==> src/rtl/board_port_arbiter_if.sv <==
// Game-side access handshake and RAM port B bus.
// slave is the arbiter's view; master is the game engine / RAM side.
interface board_port_arbiter_if;
   logic       game_req;
   logic       game_we;
   logic [4:0] game_x;
   logic [3:0] game_y;
   logic [3:0] game_wdata;
   logic       game_gnt;
   logic       game_rvalid;
   logic [3:0] game_rdata;
   logic [4:0] ram_x;
   logic [3:0] ram_y;
   logic [3:0] ram_in;
   logic       ram_rd;
   logic       ram_wr;
   logic [3:0] ram_out;

   modport slave (
      input  game_req, game_we, game_x, game_y, game_wdata, ram_out,
      output game_gnt, game_rvalid, game_rdata,
      output ram_x, ram_y, ram_in, ram_rd, ram_wr
   );

   modport master (
      output game_req, game_we, game_x, game_y, game_wdata, ram_out,
      input  game_gnt, game_rvalid, game_rdata,
      input  ram_x, ram_y, ram_in, ram_rd, ram_wr
   );
endinterface

==> src/rtl/board_port_arbiter.sv <==
// RAM port B owner: clear sweeper, round-robin game/EPP arbitration and
// the EPP row-major load cursor. All port B outputs are registered.
module board_port_arbiter #(
   parameter int unsigned BOARD_W   = 20,
   parameter int unsigned BOARD_H   = 15,
   parameter logic [3:0]  CLEAR_VAL = 4'd0
) (
   input  logic                       clk,
   input  logic                       rst,
   input  logic                       clear_req,
   output logic                       busy,
   input  logic                       epp_wr,
   input  logic [3:0]                 epp_data,
   input  logic                       epp_ptr_rst,
   output logic                       epp_ovf,
   output logic                       load_done,
   board_port_arbiter_if.slave        bus
);

   localparam logic [4:0] X_LAST = 5'(BOARD_W - 1);
   localparam logic [3:0] Y_LAST = 4'(BOARD_H - 1);

   typedef enum logic {ST_IDLE, ST_CLEAR} state_t;

   state_t     state_q, state_d;
   logic [4:0] clr_x_q, cur_x_q;
   logic [3:0] clr_y_q, cur_y_q;
   logic       pend_q;
   logic [3:0] pend_data_q;
   logic       rr_epp_q;
   logic       ovf_q;

   logic       acc_valid, acc_we;
   logic [4:0] acc_x;
   logic [3:0] acc_y, acc_data;
   logic       grant_game, issue_epp, game_elig;
   logic       clr_last, cur_last;

   assign clr_last = (clr_x_q == X_LAST) && (clr_y_q == Y_LAST);
   assign cur_last = (cur_x_q == X_LAST) && (cur_y_q == Y_LAST);

   always_ff @(posedge clk) begin
      if (!rst) state_q <= ST_IDLE;
      else      state_q <= state_d;
   end

   // The game is ineligible while its grant is on the bus, so it can
   // issue at most every other cycle.
   always_comb begin
      state_d    = state_q;
      acc_valid  = 1'b0;
      acc_we     = 1'b0;
      acc_x      = '0;
      acc_y      = '0;
      acc_data   = '0;
      grant_game = 1'b0;
      issue_epp  = 1'b0;
      game_elig  = bus.game_req && !bus.game_gnt;
      case (state_q)
         ST_IDLE: begin
            if (clear_req) state_d = ST_CLEAR;
            if (game_elig && !(pend_q && rr_epp_q)) grant_game = 1'b1;
            else if (pend_q)                        issue_epp  = 1'b1;
         end
         ST_CLEAR: begin
            acc_valid = 1'b1;
            acc_we    = 1'b1;
            acc_x     = clr_x_q;
            acc_y     = clr_y_q;
            acc_data  = CLEAR_VAL;
            if (clr_last) state_d = ST_IDLE;
         end
         default: state_d = ST_IDLE;
      endcase
      if (grant_game) begin
         acc_valid = 1'b1;
         acc_we    = bus.game_we;
         acc_x     = bus.game_x;
         acc_y     = bus.game_y;
         acc_data  = bus.game_wdata;
      end else if (issue_epp) begin
         acc_valid = 1'b1;
         acc_we    = 1'b1;
         acc_x     = cur_x_q;
         acc_y     = cur_y_q;
         acc_data  = pend_data_q;
      end
   end

   always_ff @(posedge clk) begin
      if (!rst) begin
         bus.ram_x       <= '0;
         bus.ram_y       <= '0;
         bus.ram_in      <= '0;
         bus.ram_rd      <= 1'b0;
         bus.ram_wr      <= 1'b0;
         bus.game_gnt    <= 1'b0;
         bus.game_rvalid <= 1'b0;
         load_done       <= 1'b0;
         rr_epp_q        <= 1'b0;
         clr_x_q         <= '0;
         clr_y_q         <= '0;
         cur_x_q         <= '0;
         cur_y_q         <= '0;
         pend_q          <= 1'b0;
         pend_data_q     <= '0;
         ovf_q           <= 1'b0;
      end else begin
         bus.ram_x       <= acc_x;
         bus.ram_y       <= acc_y;
         bus.ram_in      <= acc_data;
         bus.ram_rd      <= acc_valid && !acc_we;
         bus.ram_wr      <= acc_valid && acc_we;
         bus.game_gnt    <= grant_game;
         // ram_rd is only ever a game read, so its echo marks read data.
         bus.game_rvalid <= bus.ram_rd;
         load_done       <= issue_epp && cur_last;

         if (grant_game)     rr_epp_q <= 1'b1;
         else if (issue_epp) rr_epp_q <= 1'b0;

         if (state_q == ST_CLEAR) begin
            if (clr_x_q == X_LAST) begin
               clr_x_q <= '0;
               clr_y_q <= (clr_y_q == Y_LAST) ? '0 : clr_y_q + 4'd1;
            end else begin
               clr_x_q <= clr_x_q + 5'd1;
            end
         end

         if (epp_ptr_rst) begin
            cur_x_q     <= '0;
            cur_y_q     <= '0;
            ovf_q       <= 1'b0;
            pend_q      <= epp_wr;
            pend_data_q <= epp_data;
         end else begin
            if (issue_epp) begin
               pend_q <= 1'b0;
               if (cur_x_q == X_LAST) begin
                  cur_x_q <= '0;
                  cur_y_q <= (cur_y_q == Y_LAST) ? '0 : cur_y_q + 4'd1;
               end else begin
                  cur_x_q <= cur_x_q + 5'd1;
               end
            end
            if (epp_wr) begin
               if (pend_q && !issue_epp) begin
                  ovf_q <= 1'b1;
               end else begin
                  pend_q      <= 1'b1;
                  pend_data_q <= epp_data;
               end
            end
         end
      end
   end

   assign busy           = (state_q == ST_CLEAR);
   assign epp_ovf        = ovf_q;
   assign bus.game_rdata = bus.game_rvalid ? bus.ram_out : '0;

endmodule

==> src/flat_wrapper.sv <==
// flat-port wrapper written by rule: the top's interface ports become plain ports
module board_port_arbiter_flat 
#(
   parameter int unsigned BOARD_W   = 20,
   parameter int unsigned BOARD_H   = 15,
   parameter logic [3:0]  CLEAR_VAL = 4'd0
)
  (clk, rst, clear_req, busy, epp_wr, epp_data, epp_ptr_rst, epp_ovf, load_done, bus_game_req, bus_game_we, bus_game_x, bus_game_y, bus_game_wdata, bus_ram_out, bus_game_gnt, bus_game_rvalid, bus_game_rdata, bus_ram_x, bus_ram_y, bus_ram_in, bus_ram_rd, bus_ram_wr);
  board_port_arbiter_if bus_i ();
  input  logic clk;
  input  logic rst;
  input  logic clear_req;
  output logic busy;
  input  logic epp_wr;
  input  logic [3:0] epp_data;
  input  logic epp_ptr_rst;
  output logic epp_ovf;
  output logic load_done;
  input wire logic [$bits(bus_i.game_req)-1:0] bus_game_req;
  input wire logic [$bits(bus_i.game_we)-1:0] bus_game_we;
  input wire logic [$bits(bus_i.game_x)-1:0] bus_game_x;
  input wire logic [$bits(bus_i.game_y)-1:0] bus_game_y;
  input wire logic [$bits(bus_i.game_wdata)-1:0] bus_game_wdata;
  input wire logic [$bits(bus_i.ram_out)-1:0] bus_ram_out;
  output wire logic [$bits(bus_i.game_gnt)-1:0] bus_game_gnt;
  output wire logic [$bits(bus_i.game_rvalid)-1:0] bus_game_rvalid;
  output wire logic [$bits(bus_i.game_rdata)-1:0] bus_game_rdata;
  output wire logic [$bits(bus_i.ram_x)-1:0] bus_ram_x;
  output wire logic [$bits(bus_i.ram_y)-1:0] bus_ram_y;
  output wire logic [$bits(bus_i.ram_in)-1:0] bus_ram_in;
  output wire logic [$bits(bus_i.ram_rd)-1:0] bus_ram_rd;
  output wire logic [$bits(bus_i.ram_wr)-1:0] bus_ram_wr;
  assign bus_i.game_req = bus_game_req;
  assign bus_i.game_we = bus_game_we;
  assign bus_i.game_x = bus_game_x;
  assign bus_i.game_y = bus_game_y;
  assign bus_i.game_wdata = bus_game_wdata;
  assign bus_i.ram_out = bus_ram_out;
  assign bus_game_gnt = bus_i.game_gnt;
  assign bus_game_rvalid = bus_i.game_rvalid;
  assign bus_game_rdata = bus_i.game_rdata;
  assign bus_ram_x = bus_i.ram_x;
  assign bus_ram_y = bus_i.ram_y;
  assign bus_ram_in = bus_i.ram_in;
  assign bus_ram_rd = bus_i.ram_rd;
  assign bus_ram_wr = bus_i.ram_wr;
  board_port_arbiter #(.BOARD_W(BOARD_W), .BOARD_H(BOARD_H), .CLEAR_VAL(CLEAR_VAL)) u_core (.clk(clk), .rst(rst), .clear_req(clear_req), .busy(busy), .epp_wr(epp_wr), .epp_data(epp_data), .epp_ptr_rst(epp_ptr_rst), .epp_ovf(epp_ovf), .load_done(load_done), .bus(bus_i));
endmodule
==> config.mk <==
export PLATFORM = ihp-sg13g2
export DESIGN_NAME = board_port_arbiter_flat
export DESIGN_NICKNAME = d
export VERILOG_FILES = /design/src/rtl/board_port_arbiter_if.sv /design/src/rtl/board_port_arbiter.sv /design/src/flat_wrapper.sv
export SDC_FILE = /design/constraint.sdc
export NUM_CORES = 1
export LEC_CHECK = 0
export ABC_AREA = 1
export BUFFER_PORTS_ARGS = -buffer_cell sg13g2_buf_2
export CAP_MARGIN = 20
export CORE_UTILIZATION = 58
export DETAILED_ROUTE_END_ITERATION = 16
export PLACE_DENSITY = 0.87
export SKIP_LAST_GASP = 1
export SYNTH_ARGS = -nofsm -noshare
export SYNTH_HDL_FRONTEND = slang
export SYNTH_SLANG_ARGS = --single-unit
==> constraint.sdc <==
create_clock -name clk -period 2.17 [get_ports clk]
set_clock_uncertainty 0.15 [all_clocks]
set_input_delay 0.434 -clock clk [delete_from_list [all_inputs] [get_ports clk]]
set_output_delay 0.434 -clock clk [all_outputs]
set_load 0.01 [all_outputs]
# == Word level (Yosys, flattened, before mapping) ==
# Index checks and enable logic that the tools add are counted.
# op_classes
div,0
addsub,4
reduce_logical,20
n_eq_ne,5
mul,0
n_bitwise,2
magnitude_cmp,0
shift,0
muxes,34
# op_table
cell,count
4-bit two-way mux,11
5-bit two-way mux,5
1-bit two-way mux,17
"5-bit by 1-bit adder with 5-bit output, second input constant",2
"5-bit equality test, second input constant",2
1-bit logical AND,9
"4-bit by 1-bit adder with 4-bit output, second input constant",2
"4-bit equality test, second input constant",2
2-bit AND reduction,4
1-bit logical NOT,4
2-bit nonzero test,2
"2-bit inequality test, second input constant",1
1-bit inverter,2
1-bit one-hot mux with 2 select lines,1
2-bit OR reduction,1
# totals
out_inout_bits,24
input_bits,28
ram_bits,0
memories,0
regBits,44
rom_bits,0
latch_bits,0
elab_cells,82

# == Depth between registers and ports, before layout ==
# Gate-level depths: netlist of run 1.
# depth
word_depth,10
depth_mapped,9
mapped_depth_nobuf,9

# == Least setup slack after synthesis of run 1 ==
# Ideal clock, no wire load.
# synth_path
path_type,input-to-reg
startpoint,in bus_game_req
endpoint,reg u_core.cur_y_q[0]
path_slack_ns,0.885
setup_time_ns,0.122
arrival_ns,1.013
path_stages,8
path_cell_list,inv_1 > nor2_1 > nand2_2 > nand2_2 > nor2_2 > nand2_2 > o21ai_1 > nor2_1
# synth_between
elab_chain_len,5
# synth_lines
element,line,source
start: declaration,flat_wrapper.sv:19,input wire logic [$bits(bus_i.game_req)-1:0] bus_game_req;
1-bit logical AND,board_port_arbiter.sv:58,game_elig = bus.game_req && !bus.game_gnt;
1-bit logical AND,board_port_arbiter.sv:62,if (game_elig && !(pend_q && rr_epp_q)) grant_game = 1'b1;
1-bit two-way mux,board_port_arbiter.sv:62,
1-bit two-way mux,board_port_arbiter.sv:59,case (state_q)
2-bit AND reduction (no source line),--,
end signal: assignment,board_port_arbiter.sv:142,cur_y_q <= (cur_y_q == Y_LAST) ? '0 : cur_y_q + 4'd1;
end: declaration,board_port_arbiter.sv:27,"logic [3:0] clr_y_q, cur_y_q;"
# No other way between the ends.
# A chain may end at the register's enable or synchronous reset.

# == Worst setup path after layout of run 1 ==
# layout_path
startpoint,"reg u_core.state_q, in the netlist u_core.busy"
endpoint,reg u_core.clr_y_q[2]
# layout_between
elab_chain_len,1
# layout_lines
element,line,source
start: declaration,board_port_arbiter.sv:25,"state_t state_q, state_d;"
start signal: assignment,board_port_arbiter.sv:44,else state_q <= state_d;
2-bit AND reduction (no source line),--,
end signal: assignment,board_port_arbiter.sv:125,clr_y_q <= (clr_y_q == Y_LAST) ? '0 : clr_y_q + 4'd1;
end: declaration,board_port_arbiter.sv:27,
# No other way between the ends.

==> summary.txt, run 1 <==
run status - finished, final reports clean
clock tree buffer depth - 2
row count - 21
most common cell in the netlist - dfrbpq_1
pre-CTS WS - 0.5688 ns
most used flip-flop cell after synthesis - dfrbpq_1
PwrDens - 330.5 mW/mm^2
Critical Path Max Stage Delay - 0.35 ns
post-synth top area cell - dfrbpq_1
Required @ worst endpoint - 2.12 ns
Worst Setup End Kind - flop
nets@finish - 380
max-cap violations - 0
Yosys reg bits - 44
Slowest-stage cell, CP - nand4_1
TNS Setup - 0 ns
TAP cells - 0
post-route setup slack - 0.7416 ns
Post-CTS Setup Inserts - 0
Worst R2R End - u_core.clr_y_q[2]
f_max - 0.7001 GHz
WL Metal2 - 3.877 mm
RSZ-0062 raised after global routing - false
num ports - 52
die area - 0.01355 mm^2
WP data arrival - 1.38 ns
pin count of the biggest net entering global routing - 9
register area share after synthesis - 56.07%
GRT overflow - 0
crit-path cells - buf_1 -> nand4_1 -> inv_1 -> nand3_1 -> a21oi_1
DRC Markers - 0
CTS H-tree lvls - 3
top-area cell type share of the netlist area - 56.07%
max-slew violations - 0
vias in the first global route - 1844
Die Height - 116.4 um
Synth top cells by count - 44 x dfrbpq_1, 35 x nor2_1, 31 x nand2_1
Hold WS - 0.1299 ns
max-fanout violation count - 0
routed vias - 1806
type of the worst min-delay path - flop to flop
total number of yosys warnings - 1
layout cell share with drive strength beyond 1 - 19.77%
post-layout util - 73.80%
RR Startpoint - u_core.busy
final wirelength - 6.812 mm
syn_area_per_cell - 15.63 um^2
startpoint types - flop
Metal4 wire length - 165 um
Metal3 WL - 2.769 mm
Post-DRT Antenna Nets - 0
placed wire-length estimate - 5.495 mm
total CTS buffers - 9
maximum VDD drop - 0.001357 V
post-synthesis instance area - 0.003845 mm^2
crit path time final - 1.428 ns
antenna violations before repair - 0
crit path kind - flop to flop
WP depth - 5
GPL Wtd Cong - 0.5224
all-layer global routing usage - 7.290%
crit path max fanout - 7
CTS Hold Bufs - 0
Root Buffer - buf_4
Placed Cells incl. Taps - 341
pin slew with the least headroom to its limit - 0.3592 ns
Final Setup Violations - 0
Core ar. - 0.006439 mm^2
Clock Sink Count - 44
Worst Path Buf+Inv - 2
Area Growth Syn to Fin - 23.60%
Clock Latency Late Sink - 0.23 ns
relative slew slack - 85.67%
Mapped Cells - 246
top cells by area, synth - dfrbpq_1 56%, nor2_1 6.6%, nand2_1 5.9%
Vias/cell - 5.102
die span in x - 116.4 um
period utilization - 65.82%
crit path to - u_core.clr_y_q[2]
Initial Util - 59.71%
ant diodes - 0
final hold violations - 0
CTS tree - done
Synth cell types - 27
Initial DRC Count - 78
drt pass-1 iters - 4
wire per inst - 19.24 um
r2r setup slk - 0.74 ns
Post-Layout Cell Count - 354
FF-to-FF path depth - 5
leakage - 0.1249 uW
post_cts resized - 0
I/O Buffers - 51
first-pass GRT wire length - 10.97 mm
# fillers - 318
critical path startpoint - u_core.busy
CTS clk-pin slew, worst paths - 0.05 ns
CP delay by family, top - simple AND/OR/NAND/NOR gates
worst min-delay path by stage:
| stage | startpoint | cells past startpoint | slack, ns | endpoint |
|---|---|---|---|---|
| finish | u_core.bus.ram_rd | 2 | 0.13 | u_core.bus.game_rvalid |
| global route | u_core.bus.ram_rd | 2 | 0.15 | u_core.bus.game_rvalid |
| CTS | u_core.bus.ram_rd | 2 | 0.13 | u_core.bus.game_rvalid |
| detailed placement | u_core.bus.ram_rd | 2 | 0.12 | u_core.bus.game_rvalid |
| global placement | u_core.bus.ram_rd | 2 | 0.11 | u_core.bus.game_rvalid |
| floorplan | u_core.clr_y_q[3] | 2 | 0.12 | u_core.clr_y_q[3] |
tightest hold or removal path, delay by kind of cell, from the launching register on:
kind / cells / cell delay (ns)
simple gates: 1 / 0.04
flops: 1 / 0.19
buf+inv: 1 / 0.03
metal layers:
layer	global-route usage, %	up-vias	part of all wire (%)
Metal3	10.59	42	41
Metal4	0.2105	0	2.4
Metal2	19.61	757	57
Metal1	-	1007	-
Metal5	0	-	0
sequential cells by signal (all words and copies together) (netlist names):
register,cells
u_core.rr_epp_q,1
u_core.bus.ram_rd,1
u_core.busy,1
u_core.bus.ram_y,4
u_core.bus.game_rvalid,1
u_core.bus.game_gnt,1
u_core.cur_y_q,4
u_core.clr_x_q,5
u_core.clr_y_q,4
u_core.bus.ram_wr,1
u_core.cur_x_q,5
u_core.epp_ovf,1
u_core.pend_data_q,4
u_core.bus.ram_in,4
u_core.pend_q,1
u_core.bus.ram_x,5
u_core.load_done,1
logic make-up after synthesis:
| group | synth area share, % |
|---|---|
| xor gates and xnor gates | 1.510 |
| and+or+nand+nor | 24.54 |
| AOI/OAI and AO/OA | 11.17 |
| other | 0.1888 |
| buffers and inverters | 6.513 |
| DFF | 56.07 |
through the flow:
| stage | power [uW] | cell area, um^2 |
|---|---|---|
| floorplan | 1210 | 4157 |
| global placement | 1250 | 4600 |
| finish | 1570 | 4752 |
| detailed placement | 1252 | 4600 |
| CTS | 1582 | 4752 |
| global route | 1630 | 4752 |
cell usage in the layout, fill, tap and decap left out:
cell | synthesis | layout
a21oi_1 | 23 | 23
a22oi_1 | 12 | 12
and2_1 | 2 | 2
and3_1 | 1 | 1
buf_1 | 4 | 9
buf_2 | 2 | 51
buf_4 | 1 | 9
dfrbpq_1 | 44 | 44
inv_1 | 29 | 33
inv_2 | 1 | 1
nand2_1 | 31 | 31
nand2_2 | 6 | 6
nand2b_1 | 4 | 4
nand3_1 | 13 | 13
nand3b_1 | 1 | 1
nand4_1 | 1 | 1
nor2_1 | 35 | 35
nor2_2 | 3 | 3
nor2b_1 | 5 | 5
nor3_1 | 9 | 9
nor4_1 | 2 | 2
o21ai_1 | 10 | 10
or2_1 | 1 | 1
tiehi | 1 | 44
xnor2_1 | 3 | 3
xor2_1 | 1 | 1
where the power goes:
group          switching (uW)  internal, uW
sequential               10.9          1130
clock                     173           158
combinational            59.5          42.2
total                     243          1330
cell type report:
class                           instances  area, um^2  area share (%)
Clock buffer                            9       130.6           2.749
Sequential cell                        44        2156           45.36
Tie cell                               44       319.3           6.720
Multi-Input combinational cell        163        1432           30.13
Timing Repair Buffer                   60       528.0           11.11
Inverter                               30       165.1           3.475
Clock inverter                          4       21.77          0.4582
No activity file was read; power rests on OpenSTA's default activity.
==> run 2: changes to the inputs <==
- ABC_AREA: 1 -> 0
- CORE_UTILIZATION: 58 -> 49
- PLACE_DENSITY: 0.87 -> 0.78
- clock period: 2.17 -> 1.21 ns (I/O delays scaled with it)
==> run 2 against run 1 <==
  * Total power is 82% higher
  * Global-route usage is 0.26 points lower
  * Flip-flop and latch count stayed put
  * Critical path depth is 1 lower
  * Synthesized cell count is 4.1% lower
  * Synthesized area is 4.9% higher
  * Maximum frequency is 26% higher
  * First-iteration DRC count is 1.3% higher
  * Largest power group unchanged
==> summary.txt, run 2 <==
run status - finished, final reports clean
top-area cell type share of the netlist area - 53.45% (-2.6 points)
routed vias - 1921 (+6.4%)
crit-path cells - nand2b_1 -> nor3_1 -> a21o_1 -> a21oi_1
startpoint types - flop
max-slew violations - 0 (unchanged)
type of the worst min-delay path - input port to flop
post-synthesis instance area - 0.004033 mm^2 (+4.9%)
die area - 0.01581 mm^2 (+17%)
Yosys reg bits - 44 (unchanged)
pin slew with the least headroom to its limit - 0.3025 ns (-0.05672 ns)
drt pass-1 iters - 4 (unchanged)
first-pass GRT wire length - 12.25 mm (+12%)
Metal4 GRT Util - 0% (-0.21 points)
Mapped Cells - 236 (-4.1%)
all-layer global routing usage - 7.027% (-0.26 points)
Root Buffer - buf_4
f_max - 0.8818 GHz (+26%)
leakage - 0.1907 uW (+53%)
DRC Markers - 0 (unchanged)
RSZ-0062 raised after global routing - false
total number of yosys warnings - 1 (unchanged)
Synth cell types - 32 (+19%)
Required @ worst endpoint - 1.18 ns (-0.94 ns)
final wirelength - 7.634 mm (+12%)
Metal2 usage - 19.08% (-0.53 points)
grt peak-use layer - Metal2
clock tree buffer depth - 2 (unchanged)
Initial DRC Count - 79 (+1.3%)
most common cell in the netlist - dfrbpq_1
wire per inst - 21.21 um (+10%)
vias in the first global route - 1922 (+4.2%)
Critical Path Max Stage Delay - 0.28 ns (-0.07 ns)
relative slew slack - 87.93% (+2.3 points)
register area share after synthesis - 53.45% (-2.6 points)
GR Layer Usage Metal3 - 10.17% (-0.41 points)
Hold Crit Start - bus_game_wdata[2]
period utilization - 93.72% (+28 points)
critical path startpoint - u_core.clr_x_q[4]
Clock Latency Late Sink - 0.23 ns (about the same)
RR Startpoint - u_core.clr_x_q[4]
max-cap violations - 0 (unchanged)
Worst Setup End Kind - flop
Synth top cells by count - 44 x dfrbpq_1, 24 x nand2_1, 18 x and2_1, 18 x nor2_1, 17 x a21oi_1
CP delay by family, top - simple AND/OR/NAND/NOR gates
CTS clk-pin slew, worst paths - 0.05 ns (about the same)
WP data arrival - 1.10 ns (-0.28 ns)
Post-Layout Cell Count - 360 (+1.7%)
layout cell share with drive strength beyond 1 - 20.28% (+0.50 points)
nets@finish - 386 (+1.6%)
most used flip-flop cell after synthesis - dfrbpq_1
final hold violations - 0 (unchanged)
CTS tree - done
TNS Setup - 0 ns (unchanged)
Post-DRT Antenna Nets - 0 (unchanged)
Initial Util - 51.41% (-8.3 points)
commonest non-fill, non-tap cell in the layout - buf_2
row count - 23 (+9.5%)
TAP cells - 0 (unchanged)
maximum VDD drop - 0.005652 V (+320%)
placed wire-length estimate - 6.189 mm (+13%)
Worst Path Buf+Inv - 0 (-2)
Final Setup Violations - 0 (unchanged)
largest registers - u_core.bus.ram_x (5), u_core.clr_x_q (5), u_core.cur_x_q (5)
Hold WS - 0.04601 ns (-0.08388 ns)
most frequent cells in the layout - 55 x buf_2, 44 x tiehi, 43 x dfrbpq_1
num ports - 52 (unchanged)
crit path kind - flop to flop
die span in x - 125.7 um (+8.0%)
Die Height - 125.7 um (+8.0%)
ant diodes - 0 (unchanged)
total CTS buffers - 9 (unchanged)
post-synth top area cell - dfrbpq_1
Clock Sink Count - 44 (unchanged)
GRT overflow - 0 (unchanged)
Slowest-stage cell, CP - nor3_1
Vias/cell - 5.336 (+4.6%)
I/O Buffers - 51 (unchanged)
crit path time final - 1.134 ns (-0.2944 ns)
GPL Wtd Cong - 0.4729 (-9.5%)
syn_area_per_cell - 17.09 um^2 (+9.4%)
PwrDens - 565.4 mW/mm^2 (+71%)
CTS H-tree lvls - 3 (unchanged)
Core ar. - 0.007845 mm^2 (+22%)
antenna violations before repair - 0 (unchanged)
Placed Cells incl. Taps - 346 (+1.5%)
Area Growth Syn to Fin - 25.55%
crit path max fanout - 5 (-2)
max-fanout violation count - 0 (unchanged)
pin count of the biggest net entering global routing - 9 (unchanged)
Post-CTS Setup Inserts - 0 (unchanged)
top cells by area, synth - dfrbpq_1 53%, nand2_1 4.3%, and2_1 4.0%
## run 2: cell types whose count changed after synthesis, moves of 7 or more
| cell | previous run | this run |
|---|---|---|
| and2_1 | 2 | 18 |
| nand2_1 | 31 | 24 |
| nor2_1 | 35 | 18 |
| mux2_1 | 0 | 7 |
| inv_1 | 29 | 10 |
## run 2: through the flow
step	setup WS [ns]	utilization (%)	power [uW]	cell area (um^2)
2_1_floorplan	0.1563	-	2190	4345
6_report	0.07602	64.55	2863	5064
4_1_cts	0.02664	64.50	2879	5060
3_5_place_dp	0.009321	62.35	2272	4892
3_3_place_gp	0.02987	62.35	2267	4892
5_1_grt	0.001554	64.55	2966	5064
## run 2: worst paths after layout
| path | endpoint | slack (ns) | depth (start not counted) |
|---|---|---|---|
| setup / recovery | u_core.clr_y_q[1] | 0.08 | 4 |
| setup reg to reg | u_core.clr_y_q[1] | 0.08 | 4 |
| hold reg to reg | u_core.bus.game_rvalid | 0.13 | 1 |
| hold / removal | u_core.bus.ram_in[2] | 0.05 | 3 |
## run 2: worst register-to-register path, stage delays in order (launching register included)
cell and delay [ns]:
dfrbpq_1 0.23, nand2b_1 0.13, nor3_1 0.28, a21o_1 0.18, a21oi_1 0.06
## run 2: area by class of cell
class | count | area [um^2]
tie cells | 44 | 319.3
flip-flops and latches | 44 | 2157
fillers | 437 | 2781
clock buffers | 9 | 130.6
clock inverters | 4 | 21.77
repair buffers | 80 | 713.1
multi-input cells | 169 | 1667
inverters | 10 | 54.43
## run 2: logic make-up after synthesis
| family | after synthesis | synth area share (%) |
|---|---|---|
| simple gates | 105 | 23.44 |
| mux | 7 | 3.149 |
| compound gates | 52 | 12.94 |
| buf+inv | 22 | 5.039 |
| other cells | 1 | 0.1800 |
| xor+xnor | 5 | 1.800 |
| flops | 44 | 53.45 |
## run 2: power breakdown
part / internal, uW / switching (uW) / total [uW]
Clock: 283 / 328 / 612
Sequential: 2020 / 17.3 / 2040
Combinational: 96.9 / 117 / 214
Total: 2400 / 463 / 2860
## run 2: metal layers
| metal | up-vias | wire length, um |
|---|---|---|
| Metal5 | - | 0 |
| Metal4 | 0 | 159 |
| Metal3 | 42 | 2968 |
| Metal2 | 823 | 4506 |
| Metal1 | 1056 | - |
## run 2: timing repair
| item | CTS | global route |
|---|---|---|
| hold endpoints to repair | 1 | 0 |
| hold buffers | 1 | 0 |
| endpoints found under the setup margin | 0 | 16 |
| resized for setup | 0 | 2 |
==> run 3: changes to the inputs <==
- clock period: 1.21 -> 0.9 ns (I/O delays scaled with it)
==> run 3 against run 2 <==
  * The run now ends with setup timing unresolved
  * Core utilization up 10 points
  * Non-clock buffer count up 54
  * Flip-flop and latch count unchanged
  * Largest cell class unchanged
  * Global-route usage up 1.0 points
  * Critical endpoint is now u_core.pend_data_q[0]
  * Via count up 16%
==> summary.txt, run 3 (same netlist as run 2, synthesis figures left out) <==
Core ar. - 0.007845 mm^2 (unchanged)
vias in the first global route - 2211 (+15%)
Slowest-stage cell, CP - dfrbpq_2
startpoint types - flop
Required @ worst endpoint - 0.87 ns (-0.31 ns)
max-cap violations - 0 (unchanged)
antenna violations before repair - 0 (unchanged)
post-route setup slack - -0.2079 ns (-0.2839 ns)
Root Buffer - buf_4
RSZ-0062 raised after global routing - true
crit path time final - 1.108 ns (-0.02612 ns)
final wirelength - 9.157 mm (+20%)
pre-CTS WS - -0.2249 ns (-0.2342 ns)
violated checks - setup timing
type of the worst min-delay path - input port to flop
row count - 23 (unchanged)
most used cell, CP - buf_2
clock tree buffer depth - 2 (unchanged)
most frequent cells in the layout - 62 x buf_2, 55 x buf_1, 44 x tiehi
crit path kind - flop to flop
DRC Markers - 0 (unchanged)
CTS clk-pin slew, worst paths - 0.05 ns (about the same)
Post-DRT Antenna Nets - 0 (unchanged)
post-layout util - 74.75% (+10 points)
max-slew violations - 0 (unchanged)
I/O Buffers - 51 (unchanged)
run status - complete, but fails checks
routed vias - 2231 (+16%)
Die Height - 125.7 um (unchanged)
pin slew with the least headroom to its limit - 0.1980 ns (-0.1045 ns)
PwrDens - 688.3 mW/mm^2 (+22%)
nets@finish - 440 (+14%)
maximum VDD drop - 0.006052 V (+7.1%)
final hold violations - 0 (unchanged)
first-pass GRT wire length - 14.03 mm (+14%)
Initial DRC Count - 115 (+46%)
ant diodes - 0 (unchanged)
Critical Path Max Stage Delay - 0.19 ns (-0.09 ns)
GPL Wtd Cong - 0.4833 (+2.2%)
crit path max fanout - 4 (-1)
die span in x - 125.7 um (unchanged)
all-layer global routing usage - 8.059% (+1.0 points)
# fillers - 350 (-20%)
crit-path cells - buf_2 -> nand2b_1 -> o21ai_1 -> buf_2 -> mux2_1
total CTS buffers - 9 (unchanged)
Initial Util - 51.41% (unchanged)
largest registers - u_core.bus.ram_x (5), u_core.clr_x_q (5), u_core.cur_x_q (5)
WP data arrival - 1.07 ns (-0.03 ns)
num ports - 52 (unchanged)
Area Growth Syn to Fin - 45.39%
commonest non-fill, non-tap cell in the layout - buf_2
die area - 0.01581 mm^2 (unchanged)
drt pass-1 iters - 4 (unchanged)
f_max - 0.9026 GHz (+2.4%)
Final Setup Violations - 47 (+47)
CTS H-tree lvls - 3 (unchanged)
CTS tree - done
Worst Setup End Kind - flop
Clock Sink Count - 44 (unchanged)
Vias/cell - 5.350 (+0.26%)
leakage - 0.1648 uW (-14%)
Clock Latency Late Sink - 0.23 ns (about the same)
relative slew slack - 92.10% (+4.2 points)
placed wire-length estimate - 6.795 mm (+9.8%)
layout cell share with drive strength beyond 1 - 28.78% (+8.5 points)
GRT overflow - 0 (unchanged)
max-fanout violation count - 0 (unchanged)
wire per inst - 21.96 um (+3.6%)
period utilization - 123.1% (+29 points)
pin count of the biggest net entering global routing - 9 (unchanged)
TAP cells - 0 (unchanged)
==> run 3: changes by cell type in the layout (fill, tap and decap cells not counted), sizes merged <==
cell and change:
buf +52, dlygate4sd3 +5
==> run 3: power breakdown <==
part	total (uW)	switching, uW	internal, uW
clock	876	458	418
sequential	2740	22.1	2720
combinational	418	199	220
total	4040	679	3360
==> run 3: final timing paths <==
path | start | end | slack (ns) | cells after the start
setup / recovery | u_core.busy | u_core.pend_data_q[0] | -0.21 | 5
hold / removal | bus_game_x[3] | u_core.bus.ram_x[3] | 0.03 | 3
setup reg to reg | u_core.busy | u_core.pend_data_q[0] | -0.21 | 5
hold reg to reg | u_core.bus.ram_rd | u_core.bus.game_rvalid | 0.14 | 1
==> run 3: final cells by class <==
cell class              instances  area, um^2  area share, %
repair buffers                134        1372          23.39
multi-input cells             169        1776          30.29
flip-flops and latches         44        2168          36.97
inverters                      10       54.43         0.9282
clock buffers                  12       152.4          2.599
tie cells                      44       319.3          5.446
clock inverters                 4       21.77         0.3713
==> run 3: per-layer routing <==
metal   track usage [%]  wire length, um  up-vias
Metal2            23.18             5453      972
Metal4           0.6037              490        0
Metal3            10.24             3213       88
Metal5                0                0        -
Metal1                -                -     1171
==> run 3: worst max-delay path: cells and delay by family, from the launching register on <==
kind	cells	cell delay (ns)
buffers and inverters	2	0.24
flip-flops	1	0.19
multiplexers	1	0.17
AO/OA/AOI/OAI	1	0.14
AND/OR/NAND/NOR	1	0.10
==> run 3: timing repair <==
item	4_1_cts	5_1_grt
pin swaps	9	16
hold buffers	5	1
endpoints found under the hold margin	5	1
setup buffers	3	4
endpoints found under the setup margin	47	48
gates resized for setup	17	24
cloned	0	0
==> run 3: metrics by stage <==
step / total power, uW / area, um^2 / hold WS (ns) / TNS, ns / cells
6_report: 4036 / 5864 / 0.02773 / -5.329 / 417
5_1_grt: 4186 / 5864 / 0.02054 / -8.026 / 417
4_1_cts: 4006 / 5652 / 0.01220 / -4.634 / 412
3_5_place_dp: 3103 / 5293 / 0.1238 / -6.409 / 388
3_3_place_gp: 3090 / 5293 / 0.1210 / -5.161 / 388
2_1_floorplan: 2968 / 4434 / 0.08278 / -2.206 / 279
